`src/rtl/fp_pkg.sv`:
```
// Shared FPU definitions: operand width, add/sub opcodes, unit latency.
// Imported by the FPU arbiters and by the FP add/sub unit wrapper.
package fp_pkg;

    localparam int FP_W = 32;

    localparam logic FP_OP_ADD = 1'b0;
    localparam logic FP_OP_SUB = 1'b1;

    localparam int FP_ADDSUB_LATENCY = 3;

    // Operand bundle captured by an issue stage
    typedef struct packed {
        logic [FP_W-1:0] a;
        logic [FP_W-1:0] b;
        logic            op;
    } fp_operands_t;

endpackage

```
`src/rtl/rr_arbiter.sv`:
```
// Combinational round-robin arbiter: grant the first set req at or after ptr.
// Ports: req (N), ptr (start index), en (gate), gnt (one-hot or zero).
module rr_arbiter #(
    parameter int N  = 4,
    parameter int PW = $clog2(N)
) (
    input  logic [N-1:0]  req,
    input  logic [PW-1:0] ptr,
    input  logic          en,
    output logic [N-1:0]  gnt
);

    logic [2*N-1:0] dbl;
    logic [N-1:0]   rot;
    logic [N-1:0]   rot_gnt;
    logic [2*N-1:0] back;

    // Rotate so ptr sits at bit 0, take lowest set bit, rotate back.
    assign dbl     = {req, req} >> ptr;
    assign rot     = dbl[N-1:0];
    assign rot_gnt = rot & (~rot + 1'b1);
    assign back    = {rot_gnt, rot_gnt} << ptr;
    assign gnt     = en ? back[2*N-1:N] : '0;

endmodule

```
`src/rtl/fp_addsub_arbiter.sv`:
```
// Shares one pipelined FP add/sub unit among NUM_REQ requesters.
// Ports: clk, areset_n (sync, active-low), enable, req_* (per-requester
// request bundle), fp_a/fp_b/fp_opsel (to unit), fp_q (from unit),
// resp_valid/resp_id/resp_q (result), in_flight, idle.
module fp_addsub_arbiter
    import fp_pkg::*;
#(
    parameter int NUM_REQ = 4,
    parameter int ID_W    = $clog2(NUM_REQ),
    parameter int LATENCY = FP_ADDSUB_LATENCY,
    parameter int CNT_W   = $clog2(LATENCY + 2)
) (
    input  logic                    clk,
    input  logic                    areset_n,
    input  logic                    enable,
    input  logic [NUM_REQ-1:0]      req_valid,
    output logic [NUM_REQ-1:0]      req_ready,
    input  logic [NUM_REQ-1:0]      req_opsel,
    input  logic [FP_W*NUM_REQ-1:0] req_a,
    input  logic [FP_W*NUM_REQ-1:0] req_b,
    output logic [FP_W-1:0]         fp_a,
    output logic [FP_W-1:0]         fp_b,
    output logic                    fp_opsel,
    input  logic [FP_W-1:0]         fp_q,
    output logic                    resp_valid,
    output logic [ID_W-1:0]         resp_id,
    output logic [FP_W-1:0]         resp_q,
    output logic [CNT_W-1:0]        in_flight,
    output logic                    idle
);

    logic [ID_W-1:0]    rr_ptr;
    logic [NUM_REQ-1:0] gnt;
    logic               accept;
    logic [ID_W-1:0]    acc_id;
    fp_operands_t       sel_ops;

    fp_operands_t       iss;
    logic               iss_valid;
    logic [ID_W-1:0]    iss_id;

    logic               tag_v  [LATENCY];
    logic [ID_W-1:0]    tag_id [LATENCY];

    // Grants are suppressed while reset is held
    rr_arbiter #(
        .N  (NUM_REQ),
        .PW (ID_W)
    ) u_rr (
        .req (req_valid),
        .ptr (rr_ptr),
        .en  (enable & areset_n),
        .gnt (gnt)
    );

    assign req_ready = gnt;
    assign accept    = |gnt;

    always_comb begin
        acc_id  = '0;
        sel_ops = '0;
        for (int i = 0; i < NUM_REQ; i++) begin
            if (gnt[i]) begin
                acc_id     = ID_W'(i);
                sel_ops.a  = req_a[i*FP_W +: FP_W];
                sel_ops.b  = req_b[i*FP_W +: FP_W];
                sel_ops.op = req_opsel[i];
            end
        end
    end

    always_ff @(posedge clk) begin
        if (!areset_n) begin
            rr_ptr    <= '0;
            iss       <= '0;
            iss_valid <= 1'b0;
            iss_id    <= '0;
            in_flight <= '0;
            for (int j = 0; j < LATENCY; j++) begin
                tag_v[j]  <= 1'b0;
                tag_id[j] <= '0;
            end
        end else begin
            iss_valid <= accept;
            if (accept) begin
                iss    <= sel_ops;
                iss_id <= acc_id;
                rr_ptr <= (acc_id == ID_W'(NUM_REQ - 1)) ? '0 : acc_id + 1'b1;
            end

            // Ownership tags shift in lock-step with the unit pipeline
            tag_v[LATENCY-1]  <= iss_valid;
            tag_id[LATENCY-1] <= iss_id;
            for (int j = 0; j < LATENCY - 1; j++) begin
                tag_v[j]  <= tag_v[j+1];
                tag_id[j] <= tag_id[j+1];
            end

            unique case ({accept, resp_valid})
                2'b10:   in_flight <= in_flight + 1'b1;
                2'b01:   in_flight <= in_flight - 1'b1;
                default: ;
            endcase
        end
    end

    assign fp_a       = iss.a;
    assign fp_b       = iss.b;
    assign fp_opsel   = iss.op;

    assign resp_valid = tag_v[0];
    assign resp_id    = tag_id[0];
    assign resp_q     = fp_q;

    assign idle       = (in_flight == '0);

endmodule

```
`config.mk`:
```
export PLATFORM = ihp-sg13g2
export DESIGN_NAME = fp_addsub_arbiter
export DESIGN_NICKNAME = d
export VERILOG_FILES = /design/src/rtl/fp_pkg.sv /design/src/rtl/rr_arbiter.sv /design/src/rtl/fp_addsub_arbiter.sv
export SDC_FILE = /design/constraint.sdc
export NUM_CORES = 1
export LEC_CHECK = 0
export ABC_AREA = 1
export CAP_MARGIN = 20
export CORE_MARGIN = 22
export CORE_UTILIZATION = 45
export CTS_CLUSTER_DIAMETER = 50
export DETAILED_ROUTE_END_ITERATION = 10
export DONT_BUFFER_PORTS = 1
export PLACE_DENSITY = 0.66
export SYNTH_ARGS = -nofsm -noshare
export SYNTH_HDL_FRONTEND = slang
export SYNTH_SLANG_ARGS = --single-unit
```
`constraint.sdc`:
```
create_clock -name clk -period 2.51 [get_ports clk]
set_clock_uncertainty 0.1 [all_clocks]
set_input_delay 0 -clock clk [delete_from_list [all_inputs] [get_ports clk]]
set_output_delay 0 -clock clk [all_outputs]
set_load 0.1 [all_outputs]
```
[Word-level counts from Yosys, hierarchy flattened]
Memory sizes are Yosys's and may differ from the RTL's.
Cells that the tools add are included.
Word-level totals
  register bits: 73
  memory bits (writable): 9
  input bits: 299
  output and inout bits: 108
  logic and storage cells: 48
  memories: 2
Operators by class
  $add $sub $neg: 4
  equal/unequal tests: 3
  shift operators: 2
  multiplexer cells: 18
  bitwise gates (word level): 9
  reductions and logical operators: 3
Memories
  tag_id: words 3, bits a word 2, read ports 3, clocked after Yosys merged registers in 0, write ports 3, RTL line fp_addsub_arbiter.sv:43  | logic [ID_W-1:0] tag_id [LATENCY];
  tag_v: words 3, bits a word 1, read ports 3, clocked after Yosys merged registers in 0, write ports 3, RTL line fp_addsub_arbiter.sv:42  | logic tag_v [LATENCY];
Operators by type and width (number)
  $mux W65: 4
  $mux W2: 6
  $shl A8 B2 Y8: 1
  $shr A8 B2 Y4: 1
  $mux W1: 6
  $or A1 B1 Y1: 6
  $pmux W3 S2: 1
  $add A4 B1 Y4 const B: 1
  $and A4 B4 Y4: 1
  $eq A2 B2 Y1 const B: 2
  $mux W4: 1
  $not A4 Y4: 1
  $reduce_or A4 Y1: 1
  $add A3 B1 Y3 const B: 1
  $logic_not A3 Y1: 1
  $sub A3 B1 Y3 const B: 1
  $add A2 B1 Y2 const B: 1
  $eq A2 B1 Y1 const B: 1
  $reduce_bool A2 Y1: 1
  $and A1 B1 Y1: 1

[Longest topological paths before layout]
Gate-level depths: netlist (run 1).
  depth in word-level cells: 11
  gate-level depth with buffers: 19
  mapped depth without buffers: 18

[Hierarchy]
A second synthesis (run 1) with hierarchy kept.
Second synthesis, totals
  cells, all modules: 884
  area total of the unflattened synthesis: 10909.9 sq um
By module, submodules not included
  fp_addsub_arbiter: instances 1, cells an instance 827, area each 10371.1 sq um
  rr_arbiter: instances 1, cells an instance 57, area each 538.9 sq um

[Worst setup path before layout (run 1)]
Ideal clock, no wire load.
  path type: register to register
  from: register rr_ptr[0]
  to: register iss (netlist bit fp_b[15])
  library setup time: 0.126 ns
  arrival: 1.567 ns
  data required time: 2.284 ns
  path slack: 0.717 ns
  stages on the path, launching flop included: 15
  path buffers: 3
  path through: dfrbpq_1 buf_8 inv_8 nand2_1 nand3_1 nand2_2 nand2_2 nor2_2 nand2_1 nand3_1 nor2b_1 buf_4 buf_1 a221oi_1 a21oi_1
On the way
  cells in the longest elaborated chain, start to end: 10
  elaborated cells on any way between the ends: 11
Ends and longest elaborated chain
  start, declared: RTL line fp_addsub_arbiter.sv:32  | logic [ID_W-1:0] rr_ptr;
  start signal, assigned: RTL line fp_addsub_arbiter.sv:88  | rr_ptr <= (acc_id == ID_W'(NUM_REQ - 1)) ? '0 : acc_id + 1'b1;
  $shr A8 B2 Y4: RTL line rr_arbiter.sv:19  | assign dbl = {req, req} >> ptr;
  $not A4 Y4: RTL line rr_arbiter.sv:21  | assign rot_gnt = rot & (~rot + 1'b1);
  $add A4 B1 Y4: RTL line rr_arbiter.sv:21
  $and A4 B4 Y4: RTL line rr_arbiter.sv:21
  $shl A8 B2 Y8 *: RTL line rr_arbiter.sv:22  | assign back = {rot_gnt, rot_gnt} << ptr;
  $mux W4 *: RTL line rr_arbiter.sv:23  | assign gnt = en ? back[2*N-1:N] : '0;
  via req_ready[0]: RTL line fp_addsub_arbiter.sv:17  | output logic [NUM_REQ-1:0] req_ready,
  $mux W65 (4 in series): RTL line fp_addsub_arbiter.sv:63  | if (gnt[i]) begin
  end signal, assigned: RTL line fp_addsub_arbiter.sv:86  | iss <= sel_ops;
  end, declared: RTL line fp_addsub_arbiter.sv:38  | fp_operands_t iss;
Mark *: on every way through the listed nets, which the timed path passes. The rest lies on a longest branch.
A chain may end at the register's enable or synchronous reset.

[Final worst setup path (run 1)]
  from: register rr_ptr[0]
  to: register iss (netlist bit fp_a[19])
On the way
  cells in the longest elaborated chain, start to end: 10
  elaborated cells on any way between the ends: 11
Ends and longest elaborated chain (RTL line)
  $shr A8 B2 Y4: rr_arbiter.sv:19
  $not A4 Y4: rr_arbiter.sv:21
  $add A4 B1 Y4: rr_arbiter.sv:21
  $and A4 B4 Y4: rr_arbiter.sv:21
  $shl A8 B2 Y8 *: rr_arbiter.sv:22
  $mux W4 *: rr_arbiter.sv:23
  $mux W65 (4 in series): fp_addsub_arbiter.sv:63
Mark *: on every way between the ends. The rest lies on a longest branch, timed or not.

==> flow_summary.yaml, run 1 <==
run_status:
  status: "finished, violations left"
  violations: "fanout limit"
clock_tree:
  cts_sinks: 82
  root_buffer: "buf_8"
  clk_latency_ps: 290
  cts.clk_slew.worst_paths_ps: 30
  cts_tree: "built"
  cts_inserted_buffers: 17
  htree_levels: 4
  clk_path_buf_depth: 2
sta:
  post-route-period-util: 0.969
  setup_ws_ps: 77.4
  fmax_mhz: 411
  finalWorstPathRequiredPeriod_ps: 2430
  setup_viol: 0
  final_max_slew_viol_count: 0
  drv_fanout: 1
  hold_viol_final: 0
  worst_slew_pin_slew_ps: 500
  slew_headroom: 0.801
yosys:
  ys_types: 21
  syn_area_sq_um: 9160
  synth_comb_area_leader: "simple AND/OR/NAND/NOR gates"
  synth.avg_cell_area_sq_um: 13.7
  synthXorXnorAreaFrac: 0.00159
  syn_inst: 669
  synth_area_leaders: "dfrbpq_1 44%, nand2_1 24%, a221oi_1 10%"
  yosysWarnings: 3
  yosys.area.top_type: "dfrbpq_1"
  synth_largest_type_area_fraction: 0.439
  synth-seq-cells: 82
  synthMuxAreaShare: 0
  synth_compound_area_frac: 0.174
  synth_simple_gate_area_share: 0.285
  yosysSeqAreaShare: 0.439
power:
  p_sw_uw: 3430
  irDropWorstVdd_mv: 13.5
  combPwrFrac: 0.302
  p_seq_frac: 0.520
  pwr-share-clk: 0.178
  p_sw_frac: 0.431
  leakage_uw: 0.514
  total_power_uw: 7960
  power_density_nw_per_um2: 574
  p_int_uw: 4530
final_layout:
  drive_gt1_frac: 0.0578
  antennaDiodeCount: 0
  final_common_cell: "nand2_1"
  mostFrequentLayoutCells: "305 x nand2_1, 202 x dlygate4sd3_1, 82 x tiehi, 81 x dfrbpq_1, 70 x a21oi_1"
  fin_nets: 1273
  syn2layout_area_growth_pct: 51.2
detailed_routing:
  num_vias: 6327
  viasPerCell: 6.42
  drtIter0Drc: 660
  drt-total-wl_mm: 36.5
  firstDrtPassIters: 5
  wl_per_cell_um: 37.0
  ant_nets: 0
  drc: 0
critical_path:
  crit_top_cell: "nand2_1"
  critPathSlowestCell: "dlygate4sd3_1"
  critPathKind: "reg -> reg"
  worstSetupEndpointType: "flip-flop"
  worst-path-max-fanout: 8
  cpPeakStageDelay_ps: 430
  required_ps: 2570
  crit_chain: "buf_2 > nand2_1 > nand3_1 > nand2_2 > nand2_2 > nor2_2 > nand2_1 > nand2_2 > inv_1 > a21oi_2 > buf_8 > buf_4 > buf_4 > buf_1 > nand2_1 > nand2_1 > a221oi_1 > dlygate4sd3_1 > a21oi_1"
  cp-start-kind: "flip-flop"
  arrival_ps: 2490
global_route:
  top_usage_layer: "Metal2"
  grt_pass1_vias: 5586
  grt_overflow: 0
  grt_pass1_wl_mm: 46.2
  antenna_found_initial: 0
  grt_max_degree: 17
  metal3_usage: 0.179
  grtUsagemetal2: 0.329
  grt_usage: 0.123
  metal4_usage: 0.00250
floorplanning:
  die-area_sq_um: 34800
  fp.dieH_um: 187
  start_util: 0.459
  io-pin-count: 407
  n_tap_cell: 0
  core-area_sq_um: 19900
  die_w_um: 187
  rows: 37
placed_design:
  hpwl_mm: 23.5
  place.gp.congestion: 0.678
  io_buffers: 0
  pre_cts_ws_ps: 289
run:
  maxCapViolCount: 0
min_path:
  holdCritPathClass: "in -> reg"
==> per-stage QoR <==
stage,TNS (ps),cells,hold slack [ps],instance area (sq um),util
detailed placement,0,746,-99.6,9630,0.483
global placement,0,746,-99.6,9630,0.483
floorplan,0,750,60.3,9750,-
CTS,0,933,-207,13000,0.652
finish,0,986,24.2,13800,0.695
global route,-137,986,56.0,13800,0.695
==> registers in the layout, indices dropped and copies added, names as in the netlist <==
name,cells
fp_opsel,1
iss_id,2
tag_v,3
rr_ptr,2
fp_a,32
in_flight,3
fp_b,32
iss_valid,1
tag_id,6
==> cell families after synthesis <==
logic type,count (synthesis)
buffers and inverters,102
AO/OA/AOI/OAI,136
XOR/XNOR,1
AND/OR/NAND/NOR,347
flip-flops,82
other,1
==> power by group through the flow <==
stage                     clock, uW  combinational (uW)  sequential, uW
final                          1420                2400            4140
after global routing           1490                2590            4180
after CTS                      1450                2140            4140
after detailed placement          0                1580            4150
after global placement            0                1520            4150
after floorplan                   0                1410            3980
==> cell type report <==
| type | instances | area [sq um] |
|---|---|---|
| multi-input cells | 484 | 4220 |
| flip-flops and latches | 82 | 4020 |
| repair buffers | 287 | 4060 |
| tie cells | 82 | 595 |
| clock inverters | 14 | 76.2 |
| clock buffers | 17 | 749 |
| inverters | 20 | 132 |
| fillers | 870 | 6090 |
==> path summary, 6_finish.rpt <==
path	start	slack [ps]	depth (start not counted)	endpoint
max	rr_ptr[0]	80	19	fp_a[19]
min	enable	20	6	rr_ptr[0]
min reg2reg	tag_id[0][5]	160	2	tag_id[0][3]
max reg2reg	rr_ptr[0]	80	19	fp_a[19]
==> routing by layer <==
layer | share of wire | up-vias | wire, um
Metal4 | 0.095 | 17 | 3460
Metal3 | 0.41 | 517 | 15000
Metal5 | 0.0038 | - | 139
Metal1 | - | 2827 | -
Metal2 | 0.49 | 2966 | 17900
==> worst max-delay path, delay by kind of cell, from the launching register on <==
kind            cells  cell delay (ps)
flops               1              230
simple gates        9              610
buf+inv             7             1080
compound gates      3              270
==> cells in the mapped netlist, drive strengths merged <==
| library cell | n |
|---|---|
| dfrbpq | 82 |
| a221oi | 65 |
| a21oi | 71 |
| xnor2 | 1 |
| nor2 | 10 |
| tiehi | 1 |
| buf | 82 |
| nor2b | 5 |
| nand3 | 17 |
| inv | 20 |
| nand2b | 2 |
| nand2 | 313 |
==> timing repair <==
action,CTS,global route
setup buffers,0,5
hold endpoints to repair,110,21
resized for setup,0,15
endpoints found under the setup margin,0,36
hold buffers,156,46
No activity file was read; power rests on OpenSTA's default activity.
==> inputs of run 2 (changes only) <==
--- a/config.mk
+++ b/config.mk
@@ -7,12 +7,12 @@
 export LEC_CHECK = 0
 export ABC_AREA = 1
 export CAP_MARGIN = 20
-export CORE_MARGIN = 22
 export CORE_UTILIZATION = 45
 export CTS_CLUSTER_DIAMETER = 50
 export DETAILED_ROUTE_END_ITERATION = 10
 export DONT_BUFFER_PORTS = 1
 export PLACE_DENSITY = 0.66
+export SKIP_LAST_GASP = 1
 export SYNTH_ARGS = -nofsm -noshare
 export SYNTH_HDL_FRONTEND = slang
 export SYNTH_SLANG_ARGS = --single-unit
==> run 2 against run 1 <==
The flow still finishes with violations (fanout limit). Worst setup slack improved by 66 ps. Combinational power decreased by 3%. First-iteration DRC count decreased by 14%. Via count decreased by 3.1%. Global-route usage increased by 0.066 points. Cell count decreased by 0.20%. Count of clock-buffer cells in the layout unchanged. Register-to-register slack improved by 70 ps. Sequential share of layout area about the same. Clock power about the same. Largest power group unchanged. Cell area about the same. Critical path depth decreased by 3.
==> flow_summary.yaml, run 2 (synthesis results as in run 1) <==
critical_path:
  critPathKind: "reg -> reg"
  worstSetupEndpointType: "flip-flop"
  ff2ff_path_depth: 16
  r2r-start: "rr_ptr[1]"
  required_ps: 2570
  arrival_ps: 2420
  cp-start-kind: "flip-flop"
  rr_endpoint: "fp_b[13]"
  worst-path-max-fanout: 8
  r2r_slack_ps: 140
clock_tree:
  cts.clk_slew.worst_paths_ps: 30
  htree_levels: 4
  cts_tree: "built"
  root_buffer: "buf_8"
  cts_inserted_buffers: 17
  cts_sinks: 82
  clk_latency_ps: 290
  clk_path_buf_depth: 2
detailed_routing:
  drt-total-wl_mm: 33.6
  drtIter0Drc: 567
  wl_per_cell_um: 34.1
  viasPerCell: 6.23
  ant_nets: 0
  drc: 0
  num_vias: 6128
  firstDrtPassIters: 5
power:
  irDropWorstVdd_mv: 34.3
  leakage_uw: 0.506
  p_int_uw: 4480
  total_power_uw: 7850
  power_density_nw_per_um2: 567
  p_sw_frac: 0.429
  combPwrFrac: 0.296
  pwr-share-clk: 0.179
  p_sw_uw: 3370
  p_seq_frac: 0.525
sta:
  worst_slew_pin_slew_ps: 493
  setup_ws_ps: 144
  drv_fanout: 1
  setup_viol: 0
  post-route-period-util: 0.943
  hold_viol_final: 0
  fmax_mhz: 423
  finalWorstPathRequiredPeriod_ps: 2370
  slew_headroom: 0.803
  final_max_slew_viol_count: 0
global_route:
  grt_overflow: 0
  grt_usage: 0.124
  antenna_found_initial: 0
  grt_pass1_wl_mm: 43.2
  grt_pass1_vias: 5626
  grt_max_degree: 17
floorplanning:
  rows: 37
  n_tap_cell: 0
  io-pin-count: 407
  die-area_sq_um: 31600
  die_w_um: 178
  core-area_sq_um: 19900
  fp.dieH_um: 178
  start_util: 0.461
final_layout:
  fin_nets: 1271
  mostFrequentLayoutCells: "305 x nand2_1, 213 x dlygate4sd3_1, 82 x tiehi, 81 x dfrbpq_1, 70 x a21oi_1"
  drive_gt1_frac: 0.0579
  syn2layout_area_growth_pct: 51.3
  seqCellArea_sq_um: 4020
  antennaDiodeCount: 0
  nFillCells: 884
  final_common_cell: "nand2_1"
  multiInputGateArea_sq_um: 4220
placed_design:
  pre_cts_ws_ps: 306
  io_buffers: 0
  hpwl_mm: 21.7
  place.gp.congestion: 0.660
run_status:
  violations: "fanout limit"
  status: "finished, violations left"
min_path:
  hold_depth: 6
  hold_path_end: "rr_ptr[1]"
  holdCritPathClass: "in -> reg"
  min_from: "enable"
run:
  maxCapViolCount: 0
-- run 2: area by class of cell --
class                           instances  share of cell area
Timing Repair Buffer                  285               0.293
Clock buffer                           17              0.0541
Clock inverter                         14             0.00550
Tie cell                               82              0.0429
Sequential cell                        82               0.290
Inverter                               20             0.00956
Multi-Input combinational cell        484               0.305
-- run 2: critical path, cell delays in order, from the launching register on --
cell           delay, ps
dfrbpq_1             210
buf_2                140
nand3_1              120
nand2_2               80
nand2_2               70
nor2_2                70
nand2_1               60
nand2_2               40
inv_1                 40
a21oi_2              130
buf_4                240
buf_1                210
nand2_1              100
nand2_1               50
a221oi_1              50
dlygate4sd3_1        430
a21oi_1               90
-- run 2: worst max path at each step --
stage	slack, ps	from	depth (start not counted)	to
2_1_floorplan	720	rr_ptr[0]	14	fp_b[15]
3_3_place_gp	390	rr_ptr[0]	14	fp_a[6]
3_5_place_dp	310	rr_ptr[1]	17	fp_a[31]
4_1_cts	5	rr_ptr[1]	17	fp_b[18]
5_1_grt	-0.5	rr_ptr[1]	18	fp_b[5]
6_report	140	rr_ptr[1]	16	fp_b[13]
-- run 2: timing repair --
action / CTS / global route
hold endpoints to repair: 112 / 26
hold buffers: 154 / 59
resized for setup: 0 / 16
setup endpoints to repair: 0 / 37
setup buffers: 0 / 2
-- run 2: power by group through the flow --
stage          sequential [uW]  combinational [uW]  clock [uW]
5_1_grt                   4160                2520        1490
4_1_cts                   4120                2060        1430
2_1_floorplan             3980                1410           0
6_report                  4120                2320        1410
3_3_place_gp              4130                1470           0
3_5_place_dp              4140                1540           0
-- run 2: per-stage QoR --
stage	TNS, ps	hold WS, ps	instances	util	cell area [sq um]
2_1_floorplan	0	60.3	750	-	9750
3_3_place_gp	0	-99.6	735	0.477	9480
3_5_place_dp	0	-99.6	736	0.477	9490
4_1_cts	0	-199	921	0.645	12800
5_1_grt	-0.502	47.4	984	0.697	13900
6_report	0	0.280	984	0.697	13900
-- run 2: routing by layer --
metal,routed length [um],vias to the layer above,GRT usage,share of wire
Metal1,-,2816,-,-
Metal2,16100,2870,0.307,0.48
Metal3,14700,418,0.196,0.44
Metal4,2640,24,0.00445,0.079
Metal5,149,-,0,0.0044
